## src/rtl/slow_tick_pkg.sv

```systemverilog
// Shared types and helpers for the slow tick divider controller.
package slow_tick_pkg;

  localparam int DEFAULT_N = 28;

  typedef enum logic [1:0] {
    IDLE  = 2'd0,
    RUN   = 2'd1,
    PAUSE = 2'd2
  } tick_state_t;

  // A divisor of zero has no meaningful period, so it is treated as 1.
  function automatic logic [63:0] sanitize_div(input logic [63:0] d);
    return (d == 64'd0) ? 64'd1 : d;
  endfunction

endpackage

```

## src/rtl/slow_tick_counter.sv

```systemverilog
// N-bit divide counter, counts 0..div-1 while enabled; clear wins over enable.
// tc flags that the advance happening at this edge lands on div-1.
module slow_tick_counter
  import slow_tick_pkg::*;
#(
  parameter int N = DEFAULT_N
) (
  input  logic         clk,
  input  logic         rst,
  input  logic         clr,
  input  logic         en,
  input  logic [N-1:0] div,
  output logic [N-1:0] cnt,
  output logic         tc
);

  localparam logic [N-1:0] ONE = N'(1);
  localparam logic [N-1:0] TWO = N'(2);

  logic at_end;

  assign at_end = (cnt == div - ONE);
  // Looking one step ahead lets the registered tick line up with count div-1.
  assign tc     = (div == ONE) || (cnt == div - TWO);

  always_ff @(posedge clk or posedge rst) begin
    if (rst) begin
      cnt <= '0;
    end else if (clr) begin
      cnt <= '0;
    end else if (en) begin
      cnt <= at_end ? '0 : cnt + ONE;
    end
  end

endmodule

```

## src/rtl/slow_tick_ctrl.sv

```systemverilog
// Run/stop controller for the slow tick divider: FSM, config handshake, tick, slow_clk, tick_count.
// Optional freeze input/state compiled in with SLOWTICK_PAUSE_EN; config accepted only while idle.
module slow_tick_ctrl
  import slow_tick_pkg::*;
#(
  parameter int N     = DEFAULT_N,
  parameter int CNT_W = 8
) (
  input  logic             clk,
  input  logic             RESET,
  input  logic             cfg_valid,
  output logic             cfg_ready,
  input  logic [N-1:0]     cfg_div,
  input  logic             cfg_oneshot,
  input  logic             start,
  input  logic             stop,
`ifdef SLOWTICK_PAUSE_EN
  input  logic             pause,
`endif
  output logic             tick,
  output logic             slow_clk,
  output logic             busy,
  output logic [CNT_W-1:0] tick_count
);

  tick_state_t state, state_nx;
  logic [N-1:0] div_q, div_in, d_eff;
  logic         oneshot_q, os_eff;
  logic         pause_in;
  logic         cnt_clr, cnt_en, cnt_tc;
  logic         ev_tick, start_go;
  logic [N-1:0] cnt;

`ifdef SLOWTICK_PAUSE_EN
  assign pause_in = pause;
`else
  assign pause_in = 1'b0;
`endif

  assign div_in = N'(sanitize_div(64'(cfg_div)));
  // A config presented together with start is the one that run uses.
  assign d_eff  = cfg_valid ? div_in : div_q;
  assign os_eff = cfg_valid ? cfg_oneshot : oneshot_q;

  slow_tick_counter #(.N(N)) u_counter (
    .clk (clk),
    .rst (RESET),
    .clr (cnt_clr),
    .en  (cnt_en),
    .div (div_q),
    .cnt (cnt),
    .tc  (cnt_tc)
  );

  always_comb begin
    state_nx = state;
    cnt_clr  = 1'b0;
    cnt_en   = 1'b0;
    ev_tick  = 1'b0;
    start_go = 1'b0;
    case (state)
      IDLE: begin
        if (start && !stop) begin
          start_go = 1'b1;
          cnt_clr  = 1'b1;
          if (d_eff == N'(1)) begin
            ev_tick  = 1'b1;
            state_nx = os_eff ? IDLE : RUN;
          end else begin
            state_nx = RUN;
          end
        end
      end
      RUN, PAUSE: begin
        if (stop) begin
          state_nx = IDLE;
          cnt_clr  = 1'b1;
        end else if (pause_in) begin
          state_nx = PAUSE;
        end else begin
          cnt_en   = 1'b1;
          state_nx = RUN;
          if (cnt_tc) begin
            ev_tick = 1'b1;
            if (oneshot_q) begin
              state_nx = IDLE;
              cnt_clr  = 1'b1;
            end
          end
        end
      end
      default: state_nx = IDLE;
    endcase
  end

  always_ff @(posedge clk or posedge RESET) begin
    if (RESET) begin
      state      <= IDLE;
      div_q      <= N'(1);
      oneshot_q  <= 1'b0;
      tick       <= 1'b0;
      slow_clk   <= 1'b0;
      tick_count <= '0;
    end else begin
      state <= state_nx;
      tick  <= ev_tick;
      if (state == IDLE && cfg_valid) begin
        div_q     <= div_in;
        oneshot_q <= cfg_oneshot;
      end
      if (start_go) begin
        tick_count <= ev_tick ? CNT_W'(1) : '0;
      end else if (ev_tick) begin
        tick_count <= tick_count + CNT_W'(1);
      end
      if (ev_tick) begin
        slow_clk <= ~slow_clk;
      end
    end
  end

  assign busy      = (state != IDLE);
  assign cfg_ready = (state == IDLE);

  logic unused_cnt;
  assign unused_cnt = ^cnt;

endmodule
```

## config.mk

```make
export PLATFORM = ihp-sg13g2
export DESIGN_NAME = slow_tick_ctrl
export DESIGN_NICKNAME = d
export VERILOG_FILES = /design/src/rtl/slow_tick_pkg.sv /design/src/rtl/slow_tick_counter.sv /design/src/rtl/slow_tick_ctrl.sv
export SDC_FILE = /design/constraint.sdc
export NUM_CORES = 1
export LEC_CHECK = 0
export ABC_AREA = 1
export BUFFER_PORTS_ARGS = -buffer_cell sg13g2_buf_2
export CORE_AREA = 18 18 209 117
export DETAILED_ROUTE_END_ITERATION = 8
export DIE_AREA = 0 0 227 135
export PLACE_DENSITY = 0.67
export RECOVER_POWER = 25
export SLEW_MARGIN = 20
export SYNTH_ARGS = -nofsm -noshare
export SYNTH_HDL_FRONTEND = slang
export SYNTH_HIERARCHICAL = 1
export SYNTH_SLANG_ARGS = --single-unit
export TNS_END_PERCENT = 10
```

## constraint.sdc

```tcl
create_clock -name clk -period 6 [get_ports clk]
set_input_delay 1.5 -clock clk [delete_from_list [all_inputs] [get_ports clk]]
set_output_delay 1.5 -clock clk [all_outputs]
set_load 0.02 [all_outputs]
```

Word-level counts from Yosys, hierarchy flattened --
Cells that the tools add are included.
Cells by class: add/subtract/negate cells 4, eq/ne operators 7, mux-type cells 29, bitwise gates (word level) 1, reduce and logical (&&, ||, !) cells 10
Operator list (number):
- 28-bit 2-to-1 mux | 5
- 28-bit by 1-bit == test with 1-bit output, second input constant | 2
- 28-bit == test | 2
- 28-bit by 1-bit adder with 28-bit output, second input constant | 1
- 28-bit zero test | 1
- 28-bit by 1-bit subtractor with 28-bit output, second input constant | 1
- 28-bit by 2-bit subtractor with 28-bit output, second input constant | 1
- 1-bit 2-to-1 mux | 18
- 8-bit 2-to-1 mux | 2
- 8-bit by 1-bit adder with 8-bit output, second input constant | 1
- 2-bit nonzero test | 3
- 1-bit one-hot mux with 2 select lines | 2
- 2-bit one-hot mux with 2 select lines | 1
- 2-bit by 1-bit == test with 1-bit output, second input constant | 1
- 2-bit == test, second input constant | 1
- 1-bit logical AND | 2
- 2-bit zero test | 1
- 2-bit 2-to-1 mux | 1
- 2-bit by 1-bit != test with 1-bit output, second input constant | 1
- 2-bit OR reduction | 1
- 1-bit zero test | 1
- 1-bit logical OR | 1
- 1-bit inverter | 1
Word-level totals: register bits after elaboration 69, input bits 34, word-level logic and storage cells 58

Depth between registers and ports, before layout --
Gate-level depths: netlist (run 1).
depth in word-level cells 9, depth in mapped cells 34, gate-level depth less buffers 33

Cells and area by module --
The synthesis (run 1) kept the hierarchy.
Modules (own cells, without submodules):
- slow_tick_counter | times used 1, cells an instance 449, area an instance 5466.7 um2, seq. area each 1371.7 um2
- slow_tick_ctrl | times used 1, cells an instance 213, area an instance 3529.0 um2, seq. area each 1959.6 um2

Worst setup path before layout (run 1) --
OpenSTA, ideal clock, no wires.
kind flip-flop to flip-flop, from reg div_q[1], to reg u_counter.cnt[25], data arrival time 3440 ps, required time 5875 ps, slack 2435 ps, stages on the path, launching flop included 32, buffers on the path 3, clock period less this slack 3565 ps, cell sequence dfrbpq_1 > buf_8 > nor2_2 > nand3_1 > buf_4 > nor3_2 > nand2_2 > nor2b_2 > nand3_1 > nor2_2 > xnor2_1 > nor2_1 > nor4_1 > nand4_1 > nand2_1 > a21oi_1 > nor2b_1 > nor2_1 > inv_2 > nand2_1 > nor2_1 > nand2_1 > nor2_1 > nand2b_1 > nand2b_1 > nor3_1 > nand3_1 > buf_2 > nor3_2 > nand3_1 > xnor2_1 > a21oi_1
Between the ends: cells in the longest elaborated chain, start to end 7, elaborated cells between the ends (all ways) 13, classes of those cells add/sub (2); eq/ne (3); mux (6); reduce/logical (2)
RTL lines:
- start: declaration | RTL line slow_tick_ctrl.sv:27 | logic [N-1:0] div_q, div_in, d_eff;
- start signal: assignment | RTL line slow_tick_ctrl.sv:108 | div_q <= div_in;
- 28-bit by 2-bit subtractor with 28-bit output | RTL line slow_tick_counter.sv:24 | assign tc = (div == ONE) || (cnt == div - TWO);
- 28-bit == test | RTL line slow_tick_counter.sv:24
- 1-bit logical OR * | RTL line slow_tick_counter.sv:24
- via cnt_tc | RTL line slow_tick_ctrl.sv:30 | logic cnt_clr, cnt_en, cnt_tc;
- 1-bit 2-to-1 mux * | RTL line slow_tick_ctrl.sv:83 | if (cnt_tc) begin
- 1-bit 2-to-1 mux * | RTL line slow_tick_ctrl.sv:75 | if (stop) begin
- 1-bit one-hot mux with 2 select lines * | RTL line slow_tick_ctrl.sv:61 | case (state)
- via cnt_clr | RTL line slow_tick_ctrl.sv:30
- 28-bit 2-to-1 mux / 2-bit nonzero test (equally long branches)
- end signal: assignment | RTL line slow_tick_counter.sv:32 | cnt <= at_end ? '0 : cnt + ONE;
- end: declaration | RTL line slow_tick_counter.sv:13 | output logic [N-1:0] cnt,
The timed path passes the listed nets; every way through them passes the cells marked *. The select of a mux whose other input is x is not followed. A chain may end at the register's enable or synchronous reset.

Worst setup path after layout (run 1) --
from reg div_q[2], to reg u_counter.cnt[25]
The elaborated chain is that of the path after synthesis.

==> run_summary.xml, run 1 <==
<?xml version="1.0" encoding="UTF-8"?>
<metrics>
  <group name="run_status">
    <metric name="result_of_the_run" unit="">finished with violations</metric>
    <metric name="violations" unit="">fanout limit</metric>
  </group>
  <group name="placed_design">
    <metric name="routabilityCongestion" unit="">0.534</metric>
    <metric name="dpl_worst_slack" unit="ps">1690</metric>
    <metric name="placement.cell_area" unit="um^2">9310</metric>
    <metric name="port-buffer-count" unit="">45</metric>
    <metric name="dp_hpwl" unit="um">13800</metric>
  </group>
  <group name="die">
    <metric name="well_tap_count" unit="">0</metric>
    <metric name="coreArea" unit="um^2">18000</metric>
    <metric name="ioPinCount" unit="">46</metric>
    <metric name="start_util" unit="">0.500</metric>
    <metric name="die_area" unit="um^2">30600</metric>
    <metric name="chipHeight" unit="um">135</metric>
    <metric name="floorplan.rows" unit="">25</metric>
    <metric name="die_width" unit="um">227</metric>
  </group>
  <group name="clock_network">
    <metric name="cts_tree" unit="">built</metric>
    <metric name="cts.hold.buffers_added" unit="">0</metric>
    <metric name="clkSlewWorstSetupHoldPaths" unit="ps">30</metric>
    <metric name="worstSkewPairLatency" unit="ps">300</metric>
    <metric name="postCtsSetupBuffers" unit="">0</metric>
    <metric name="clock-sinks" unit="">68</metric>
    <metric name="clockRootBuffer" unit="">sg13g2_buf_8</metric>
    <metric name="cts_buffer_count" unit="">17</metric>
    <metric name="post_cts_resized" unit="">0</metric>
    <metric name="cts.path.max_buffers" unit="">2</metric>
    <metric name="cts_htree_levels" unit="">4</metric>
  </group>
  <group name="routing">
    <metric name="detail_route.vias_per_cell" unit="">5.78</metric>
    <metric name="total_iterations_of_the_first_detailed_routing_run" unit="">4</metric>
    <metric name="metal3_length" unit="um">8740</metric>
    <metric name="detailroute.via_count" unit="">4277</metric>
    <metric name="drt_wl_total" unit="um">17100</metric>
    <metric name="antenna_viol_nets_final" unit="">0</metric>
    <metric name="metal4WireLength" unit="um">265</metric>
    <metric name="routedLengthmetal2" unit="um">8130</metric>
    <metric name="wire_per_inst" unit="um">23.2</metric>
    <metric name="drt_drc_violations_left" unit="">0</metric>
    <metric name="detailedRoute.firstIterationViolations" unit="">268</metric>
  </group>
  <group name="min_path">
    <metric name="worstHoldPathCells" unit="">2</metric>
    <metric name="worst_hold_path.endpoint" unit="">tick_count[3]$_DFFE_PP0P_</metric>
    <metric name="hold_path.startpoint" unit="">tick_count[3]$_DFFE_PP0P_</metric>
    <metric name="timing.hold.worst.class" unit="">reg -&gt; reg</metric>
  </group>
  <group name="synthesis">
    <metric name="synth_top_cells_by_area" unit="">sg13g2_dfrbpq_1, sg13g2_nand2_1, sg13g2_xnor2_1, sg13g2_nor2_1, sg13g2_mux2_1</metric>
    <metric name="synthesis.instances" unit="">662</metric>
    <metric name="synthFlopType" unit="">sg13g2_dfrbpq_1</metric>
    <metric name="list_of_most_frequent_post_synthesis_cells" unit="">sg13g2_nand2_1, sg13g2_nor2_1, sg13g2_inv_1, sg13g2_dfrbpq_1, sg13g2_xnor2_1</metric>
    <metric name="synth.ff_latch_count" unit="">68</metric>
    <metric name="share_of_the_synthesized_area_in_the_top_cell_type" unit="">0.370</metric>
    <metric name="yosysWarningCount" unit="">4</metric>
    <metric name="syn_avg_cell_area" unit="um^2">13.6</metric>
    <metric name="synthesis.area" unit="um^2">9000</metric>
    <metric name="yosys.cell_types.count" unit="">35</metric>
    <metric name="synth.yosys.seq_area_share" unit="">0.370</metric>
    <metric name="largest_area_contributor_in_the_netlist" unit="">sg13g2_dfrbpq_1</metric>
    <metric name="synth.net_count" unit="">696</metric>
    <metric name="synth.most_common_cell" unit="">sg13g2_nand2_1</metric>
  </group>
  <group name="power">
    <metric name="static-leakage-power" unit="nW">551</metric>
    <metric name="fin_total_pwr" unit="mW">1.96</metric>
    <metric name="peakVddDrop" unit="mV">5.02</metric>
    <metric name="power_density" unit="nW/um^2">193</metric>
  </group>
  <group name="final_layout">
    <metric name="finish.net_count" unit="">764</metric>
    <metric name="finalInstanceArea" unit="um^2">10100</metric>
    <metric name="final_core_utilization" unit="">0.562</metric>
    <metric name="flow.area_growth_from_synthesis" unit="%">12.5</metric>
    <metric name="regArea" unit="um^2">3330</metric>
    <metric name="final_layout_size_suffix_gt1_frac" unit="">0.150</metric>
    <metric name="multi_input_gate_area_in_the_final_layout" unit="um^2">4980</metric>
    <metric name="antennaDiodeCount" unit="">0</metric>
    <metric name="layout_fillers" unit="">992</metric>
  </group>
  <group name="sta">
    <metric name="drv_slew" unit="">0</metric>
    <metric name="period_minus_slack" unit="ps">4430</metric>
    <metric name="hold_viol_final" unit="">0</metric>
    <metric name="drv_fanout" unit="">1</metric>
    <metric name="layout_worst_path_cycle_share" unit="">0.739</metric>
    <metric name="max_slew.worst_pin.slew" unit="ps">279</metric>
    <metric name="maxClockFrequency" unit="MHz">226</metric>
    <metric name="grt_setup_unrepaired" unit="">no</metric>
    <metric name="setup_violations" unit="">0</metric>
    <metric name="final_critical_path_setup_slack" unit="ps">1570</metric>
    <metric name="slew_headroom" unit="">0.889</metric>
    <metric name="finalClockSkew" unit="ps">5.54</metric>
    <metric name="setup_tns" unit="ps">0</metric>
  </group>
  <group name="worst_setup_path">
    <metric name="worstSetupStartpointType" unit="">flop</metric>
    <metric name="critical-path-slowest-cell" unit="">sg13g2_nand3_1</metric>
    <metric name="cp_max_fo" unit="">8</metric>
    <metric name="cpPeakStageDelay" unit="ps">300</metric>
    <metric name="worst_ep_required_time" unit="ps">6160</metric>
    <metric name="timing_worst_setup_path_type" unit="">reg -&gt; reg</metric>
    <metric name="worst_r2r_startpoint" unit="">div_q[2]$_DFFE_PP0P_</metric>
    <metric name="cp_common_cell" unit="">sg13g2_nand3_1</metric>
    <metric name="timing.critical_path.arrival" unit="ps">4600</metric>
    <metric name="reg2regPathDepth" unit="">29</metric>
    <metric name="worstSetupEndpointType" unit="">flop</metric>
    <metric name="worstSetupStartpoint" unit="">div_q[2]$_DFFE_PP0P_</metric>
    <metric name="timing.reg2reg.setup_slack" unit="ps">1570</metric>
    <metric name="critical-path-top-delay-family" unit="">simple AND/OR/NAND/NOR gates</metric>
    <metric name="sum_of_buffers_and_inverters_on_the_critical_path" unit="">1</metric>
    <metric name="reg2reg_to" unit="">u_counter/cnt[25]$_DFFE_PP0P_</metric>
  </group>
  <group name="global_route">
    <metric name="grt_pass1_vias" unit="">4436</metric>
    <metric name="grt_max_degree" unit="">17</metric>
    <metric name="grt.overflow.total" unit="">0</metric>
    <metric name="grt_first_pass_wirelength" unit="um">27400</metric>
    <metric name="grt_use_total" unit="">0.0776</metric>
    <metric name="grt_antenna_before_repair" unit="">0</metric>
  </group>
  <group name="run">
    <metric name="drv.max_cap_violation_count" unit="">0</metric>
  </group>
</metrics>
-- through the flow --
step	hold WS, ps	cells
detailed placement	312	711
global placement	298	711
CTS	318	740
global route	340	740
finish	312	740
floorplan	287	662
-- worst max path at each step --
| stage | end | slack, ps | cells past startpoint |
|---|---|---|---|
| detailed placement | u_counter/cnt[25]$_DFFE_PP0P_ | 1690 | 29 |
| global placement | u_counter/cnt[25]$_DFFE_PP0P_ | 1980 | 28 |
| finish | u_counter/cnt[25]$_DFFE_PP0P_ | 1570 | 29 |
| floorplan | u_counter/cnt[25]$_DFFE_PP0P_ | 2430 | 31 |
| global route | u_counter/cnt[25]$_DFFE_PP0P_ | 1080 | 29 |
| CTS | u_counter/cnt[25]$_DFFE_PP0P_ | 1640 | 29 |
-- power by group --
| part | total [mW] | switching (mW) | internal (mW) |
|---|---|---|---|
| clock network | 0.572 | 0.167 | 0.404 |
| logic | 0.529 | 0.307 | 0.221 |
| registers | 0.857 | 0.106 | 0.751 |
-- cells by family after synthesis --
family                 count (synthesis)  synth area share
AO/OA/AOI/OAI                         70            0.0835
XOR/XNOR                              72             0.116
buffers and inverters                 94            0.0762
flip-flops                            68             0.370
multiplexers                          21            0.0424
AND/OR/NAND/NOR                      337             0.311
-- area by class of cell --
| class | count | share of cell area |
|---|---|---|
| multi-input combinational | 500 | 0.492 |
| sequential | 68 | 0.329 |
| clock buffer | 17 | 0.0741 |
| timing repair buffer | 70 | 0.0579 |
| inverter | 73 | 0.0403 |
| clock inverter | 12 | 0.00646 |
-- cell usage in the layout (no fill, tap or decap), drive strengths merged --
cell	n
buf	87
a221oi	1
nand3b	3
nor3	25
inv	85
a22oi	1
dfrbpq	68
nand3	38
and2	3
xnor2	64
nor2	91
a21oi	44
xor2	8
or2	1
nand2b	11
nor2b	14
and3	1
nor4	4
nand2	135
o21ai	24
mux2	21
nand4	11
-- metal layers --
metal | vias to the layer above | part of all wire | GRT usage
Metal3 | 59 | 0.51 | 0.141
Metal1 | 2323 | - | -
Metal5 | - | 0 | 0
Metal2 | 1895 | 0.47 | 0.173
Metal4 | 0 | 0.015 | 0
-- sequential cells by signal, summed over array words and instances (netlist names) --
register / flops
u_counter/cnt: 28
tick: 1
state: 1
tick_count: 8
oneshot_q: 1
div_q: 28
slow_clk: 1
-- tightest hold or removal path, delay by kind of cell (launching register included) --
family	cells	cell delay [ps]
AO/OA/AOI/OAI	1	50
flip-flops	1	180
AND/OR/NAND/NOR	1	40
No activity file was read; power rests on OpenSTA's default activity.
==> inputs of run 2 (changes only) <==
Clock period 6 ns to 4.2 ns, I/O delays scaled along.
==> run 2 against run 1 <==
The flow still finishes with violations (fanout limit); combinational power is 46% higher; clock skew is 6.2 ps higher; critical endpoint unchanged; sequential share of layout area is 0.47 points lower; via count is 0.79% higher; worst hold slack worse by 4.4 ps; sequential power is 42% higher; register-to-register slack worse by 1200 ps; global-route usage is 0.12 points higher.
==> run_summary.xml, run 2 (synthesis results as in run 1) <==
<?xml version="1.0" encoding="UTF-8"?>
<metrics>
  <group name="sta">
    <metric name="max_slew.worst_pin.slew" unit="ps">280</metric>
    <metric name="setup_violations" unit="">0</metric>
    <metric name="drv_fanout" unit="">1</metric>
    <metric name="finalClockSkew" unit="ps">11.7</metric>
    <metric name="slew_headroom" unit="">0.888</metric>
    <metric name="drv_slew" unit="">0</metric>
    <metric name="period_minus_slack" unit="ps">3810</metric>
    <metric name="whs" unit="ps">308</metric>
    <metric name="hold_viol_final" unit="">0</metric>
    <metric name="layout_worst_path_cycle_share" unit="">0.906</metric>
    <metric name="grt_setup_unrepaired" unit="">no</metric>
    <metric name="maxClockFrequency" unit="MHz">263</metric>
    <metric name="setup_tns" unit="ps">0</metric>
  </group>
  <group name="clock_network">
    <metric name="cts.path.max_buffers" unit="">2</metric>
    <metric name="worstSkewPairLatency" unit="ps">300</metric>
    <metric name="clkSlewWorstSetupHoldPaths" unit="ps">30</metric>
    <metric name="cts_buffer_count" unit="">17</metric>
    <metric name="cts_htree_levels" unit="">4</metric>
    <metric name="clock-sinks" unit="">68</metric>
    <metric name="cts.hold.buffers_added" unit="">0</metric>
    <metric name="clockRootBuffer" unit="">sg13g2_buf_8</metric>
    <metric name="cts_tree" unit="">built</metric>
  </group>
  <group name="global_route">
    <metric name="grt.overflow.total" unit="">0</metric>
    <metric name="grt_use_total" unit="">0.0789</metric>
    <metric name="globalRoutemetal2Util" unit="">0.170</metric>
    <metric name="grt_pass1_vias" unit="">4516</metric>
    <metric name="grt_antenna_before_repair" unit="">0</metric>
    <metric name="grt_first_pass_wirelength" unit="um">27800</metric>
    <metric name="metal3_usage" unit="">0.147</metric>
    <metric name="grt_max_degree" unit="">17</metric>
    <metric name="grt_busiest_layer" unit="">Metal2</metric>
    <metric name="grt.metal4_usage" unit="">0.000148</metric>
  </group>
  <group name="power">
    <metric name="power_density" unit="nW/um^2">274</metric>
    <metric name="static-leakage-power" unit="nW">533</metric>
    <metric name="peakVddDrop" unit="mV">8.61</metric>
  </group>
  <group name="routing">
    <metric name="wire_per_inst" unit="um">23.2</metric>
    <metric name="detailedRoute.firstIterationViolations" unit="">232</metric>
    <metric name="total_iterations_of_the_first_detailed_routing_run" unit="">4</metric>
    <metric name="drt_drc_violations_left" unit="">0</metric>
    <metric name="drt_wl_total" unit="um">17500</metric>
    <metric name="routedLengthmetal2" unit="um">8260</metric>
    <metric name="detailroute.via_count" unit="">4311</metric>
    <metric name="detail_route.vias_per_cell" unit="">5.71</metric>
    <metric name="metal3_length" unit="um">8890</metric>
    <metric name="antenna_viol_nets_final" unit="">0</metric>
    <metric name="metal4WireLength" unit="um">350</metric>
  </group>
  <group name="worst_setup_path">
    <metric name="worstSetupEndpointType" unit="">flop</metric>
    <metric name="cpPeakStageDelay" unit="ps">230</metric>
    <metric name="worst_r2r_startpoint" unit="">div_q[2]$_DFFE_PP0P_</metric>
    <metric name="critical-path-slowest-cell" unit="">sg13g2_dfrbpq_1</metric>
    <metric name="timing.critical_path.arrival" unit="ps">3980</metric>
    <metric name="worstSetupStartpointType" unit="">flop</metric>
    <metric name="cp_common_cell" unit="">sg13g2_nand3_1</metric>
    <metric name="cp_max_fo" unit="">7</metric>
    <metric name="worstSetupStartpoint" unit="">div_q[2]$_DFFE_PP0P_</metric>
    <metric name="worst_ep_required_time" unit="ps">4380</metric>
    <metric name="reg2regPathDepth" unit="">32</metric>
    <metric name="timing_worst_setup_path_type" unit="">reg -&gt; reg</metric>
  </group>
  <group name="die">
    <metric name="floorplan.rows" unit="">25</metric>
    <metric name="die_area" unit="um^2">30600</metric>
    <metric name="well_tap_count" unit="">0</metric>
    <metric name="ioPinCount" unit="">46</metric>
    <metric name="chipHeight" unit="um">135</metric>
    <metric name="die_width" unit="um">227</metric>
    <metric name="coreArea" unit="um^2">18000</metric>
    <metric name="start_util" unit="">0.500</metric>
  </group>
  <group name="min_path">
    <metric name="hold_path.startpoint" unit="">tick_count[3]$_DFFE_PP0P_</metric>
    <metric name="timing.hold.worst.class" unit="">reg -&gt; reg</metric>
    <metric name="worstHoldPathCells" unit="">2</metric>
  </group>
  <group name="run">
    <metric name="drv.max_cap_violation_count" unit="">0</metric>
  </group>
  <group name="final_layout">
    <metric name="final_layout_size_suffix_gt1_frac" unit="">0.155</metric>
    <metric name="most_common_library_cell_in_the_layout_ignoring_fill_and_taps" unit="">sg13g2_nand2_1</metric>
    <metric name="finish.net_count" unit="">779</metric>
    <metric name="most-common-layout-cells" unit="">sg13g2_nand2_1, sg13g2_inv_1, sg13g2_nor2_1</metric>
    <metric name="reg_top3" unit="">div_q x28, u_counter/cnt x28, tick_count x8</metric>
    <metric name="antennaDiodeCount" unit="">0</metric>
    <metric name="flow.area_growth_from_synthesis" unit="%">14.1</metric>
    <metric name="finalInstanceArea" unit="um^2">10300</metric>
  </group>
  <group name="placed_design">
    <metric name="routabilityCongestion" unit="">0.538</metric>
    <metric name="placement.cell_area" unit="um^2">9340</metric>
    <metric name="port-buffer-count" unit="">45</metric>
    <metric name="dp_hpwl" unit="um">13900</metric>
  </group>
  <group name="run_status">
    <metric name="violations" unit="">fanout limit</metric>
    <metric name="result_of_the_run" unit="">finished with violations</metric>
  </group>
</metrics>
run 2: layer usage:
metal / up-vias / share of wire
Metal4: 0 / 0.020
Metal5: - / 0
Metal1: 2340 / -
Metal2: 1888 / 0.47
Metal3: 83 / 0.51
run 2: where the power goes:
part / internal (mW) / switching, mW
sequential: 1.07 / 0.145
clock: 0.578 / 0.242
combinational: 0.320 / 0.452
total: 1.97 / 0.838
run 2: final timing paths:
| kind | endpoint | slack, ps |
|---|---|---|
| max in group asynchronous | div_q[18]$_DFFE_PP0P_ | 2240 |
| min reg2reg | tick_count[3]$_DFFE_PP0P_ | 310 |
| max | u_counter/cnt[25]$_DFFE_PP0P_ | 390 |
| max reg2reg | u_counter/cnt[25]$_DFFE_PP0P_ | 390 |
| min | tick_count[3]$_DFFE_PP0P_ | 310 |
| min in group asynchronous | slow_clk$_DFFE_PP0P_ | 1070 |
run 2: metrics by stage:
step	utilization	worst slack, ps	cells	total power [mW]
after global placement	0.519	226	716	1.97
after global routing	0.570	22.6	755	2.96
after CTS	0.565	81.0	747	2.81
after detailed placement	0.519	10.7	716	1.98
final	0.570	394	755	2.81
after floorplan	-	635	662	1.82
run 2: final cells by class:
type | instances | area [um^2]
multi-input combinational | 500 | 5000
clock inverter | 12 | 65.3
clock buffer | 17 | 749
fill | 1042 | 7740
inverter | 73 | 408
sequential | 68 | 3330
timing repair buffer | 85 | 715
run 2: what timing repair did:
item	CTS	global route
gates resized for setup	0	4
gates cloned	0	0
endpoints found under the setup margin	1	10
setup buffers	2	8
pin swaps	1	3
run 2: critical path, delay by kind of cell (launching register included):
family                 cells  cell delay [ps]
AND/OR/NAND/NOR           21             2490
buffers and inverters      6              500
XOR/XNOR                   3              330
flip-flops                 1              230
AO/OA/AOI/OAI              2              150
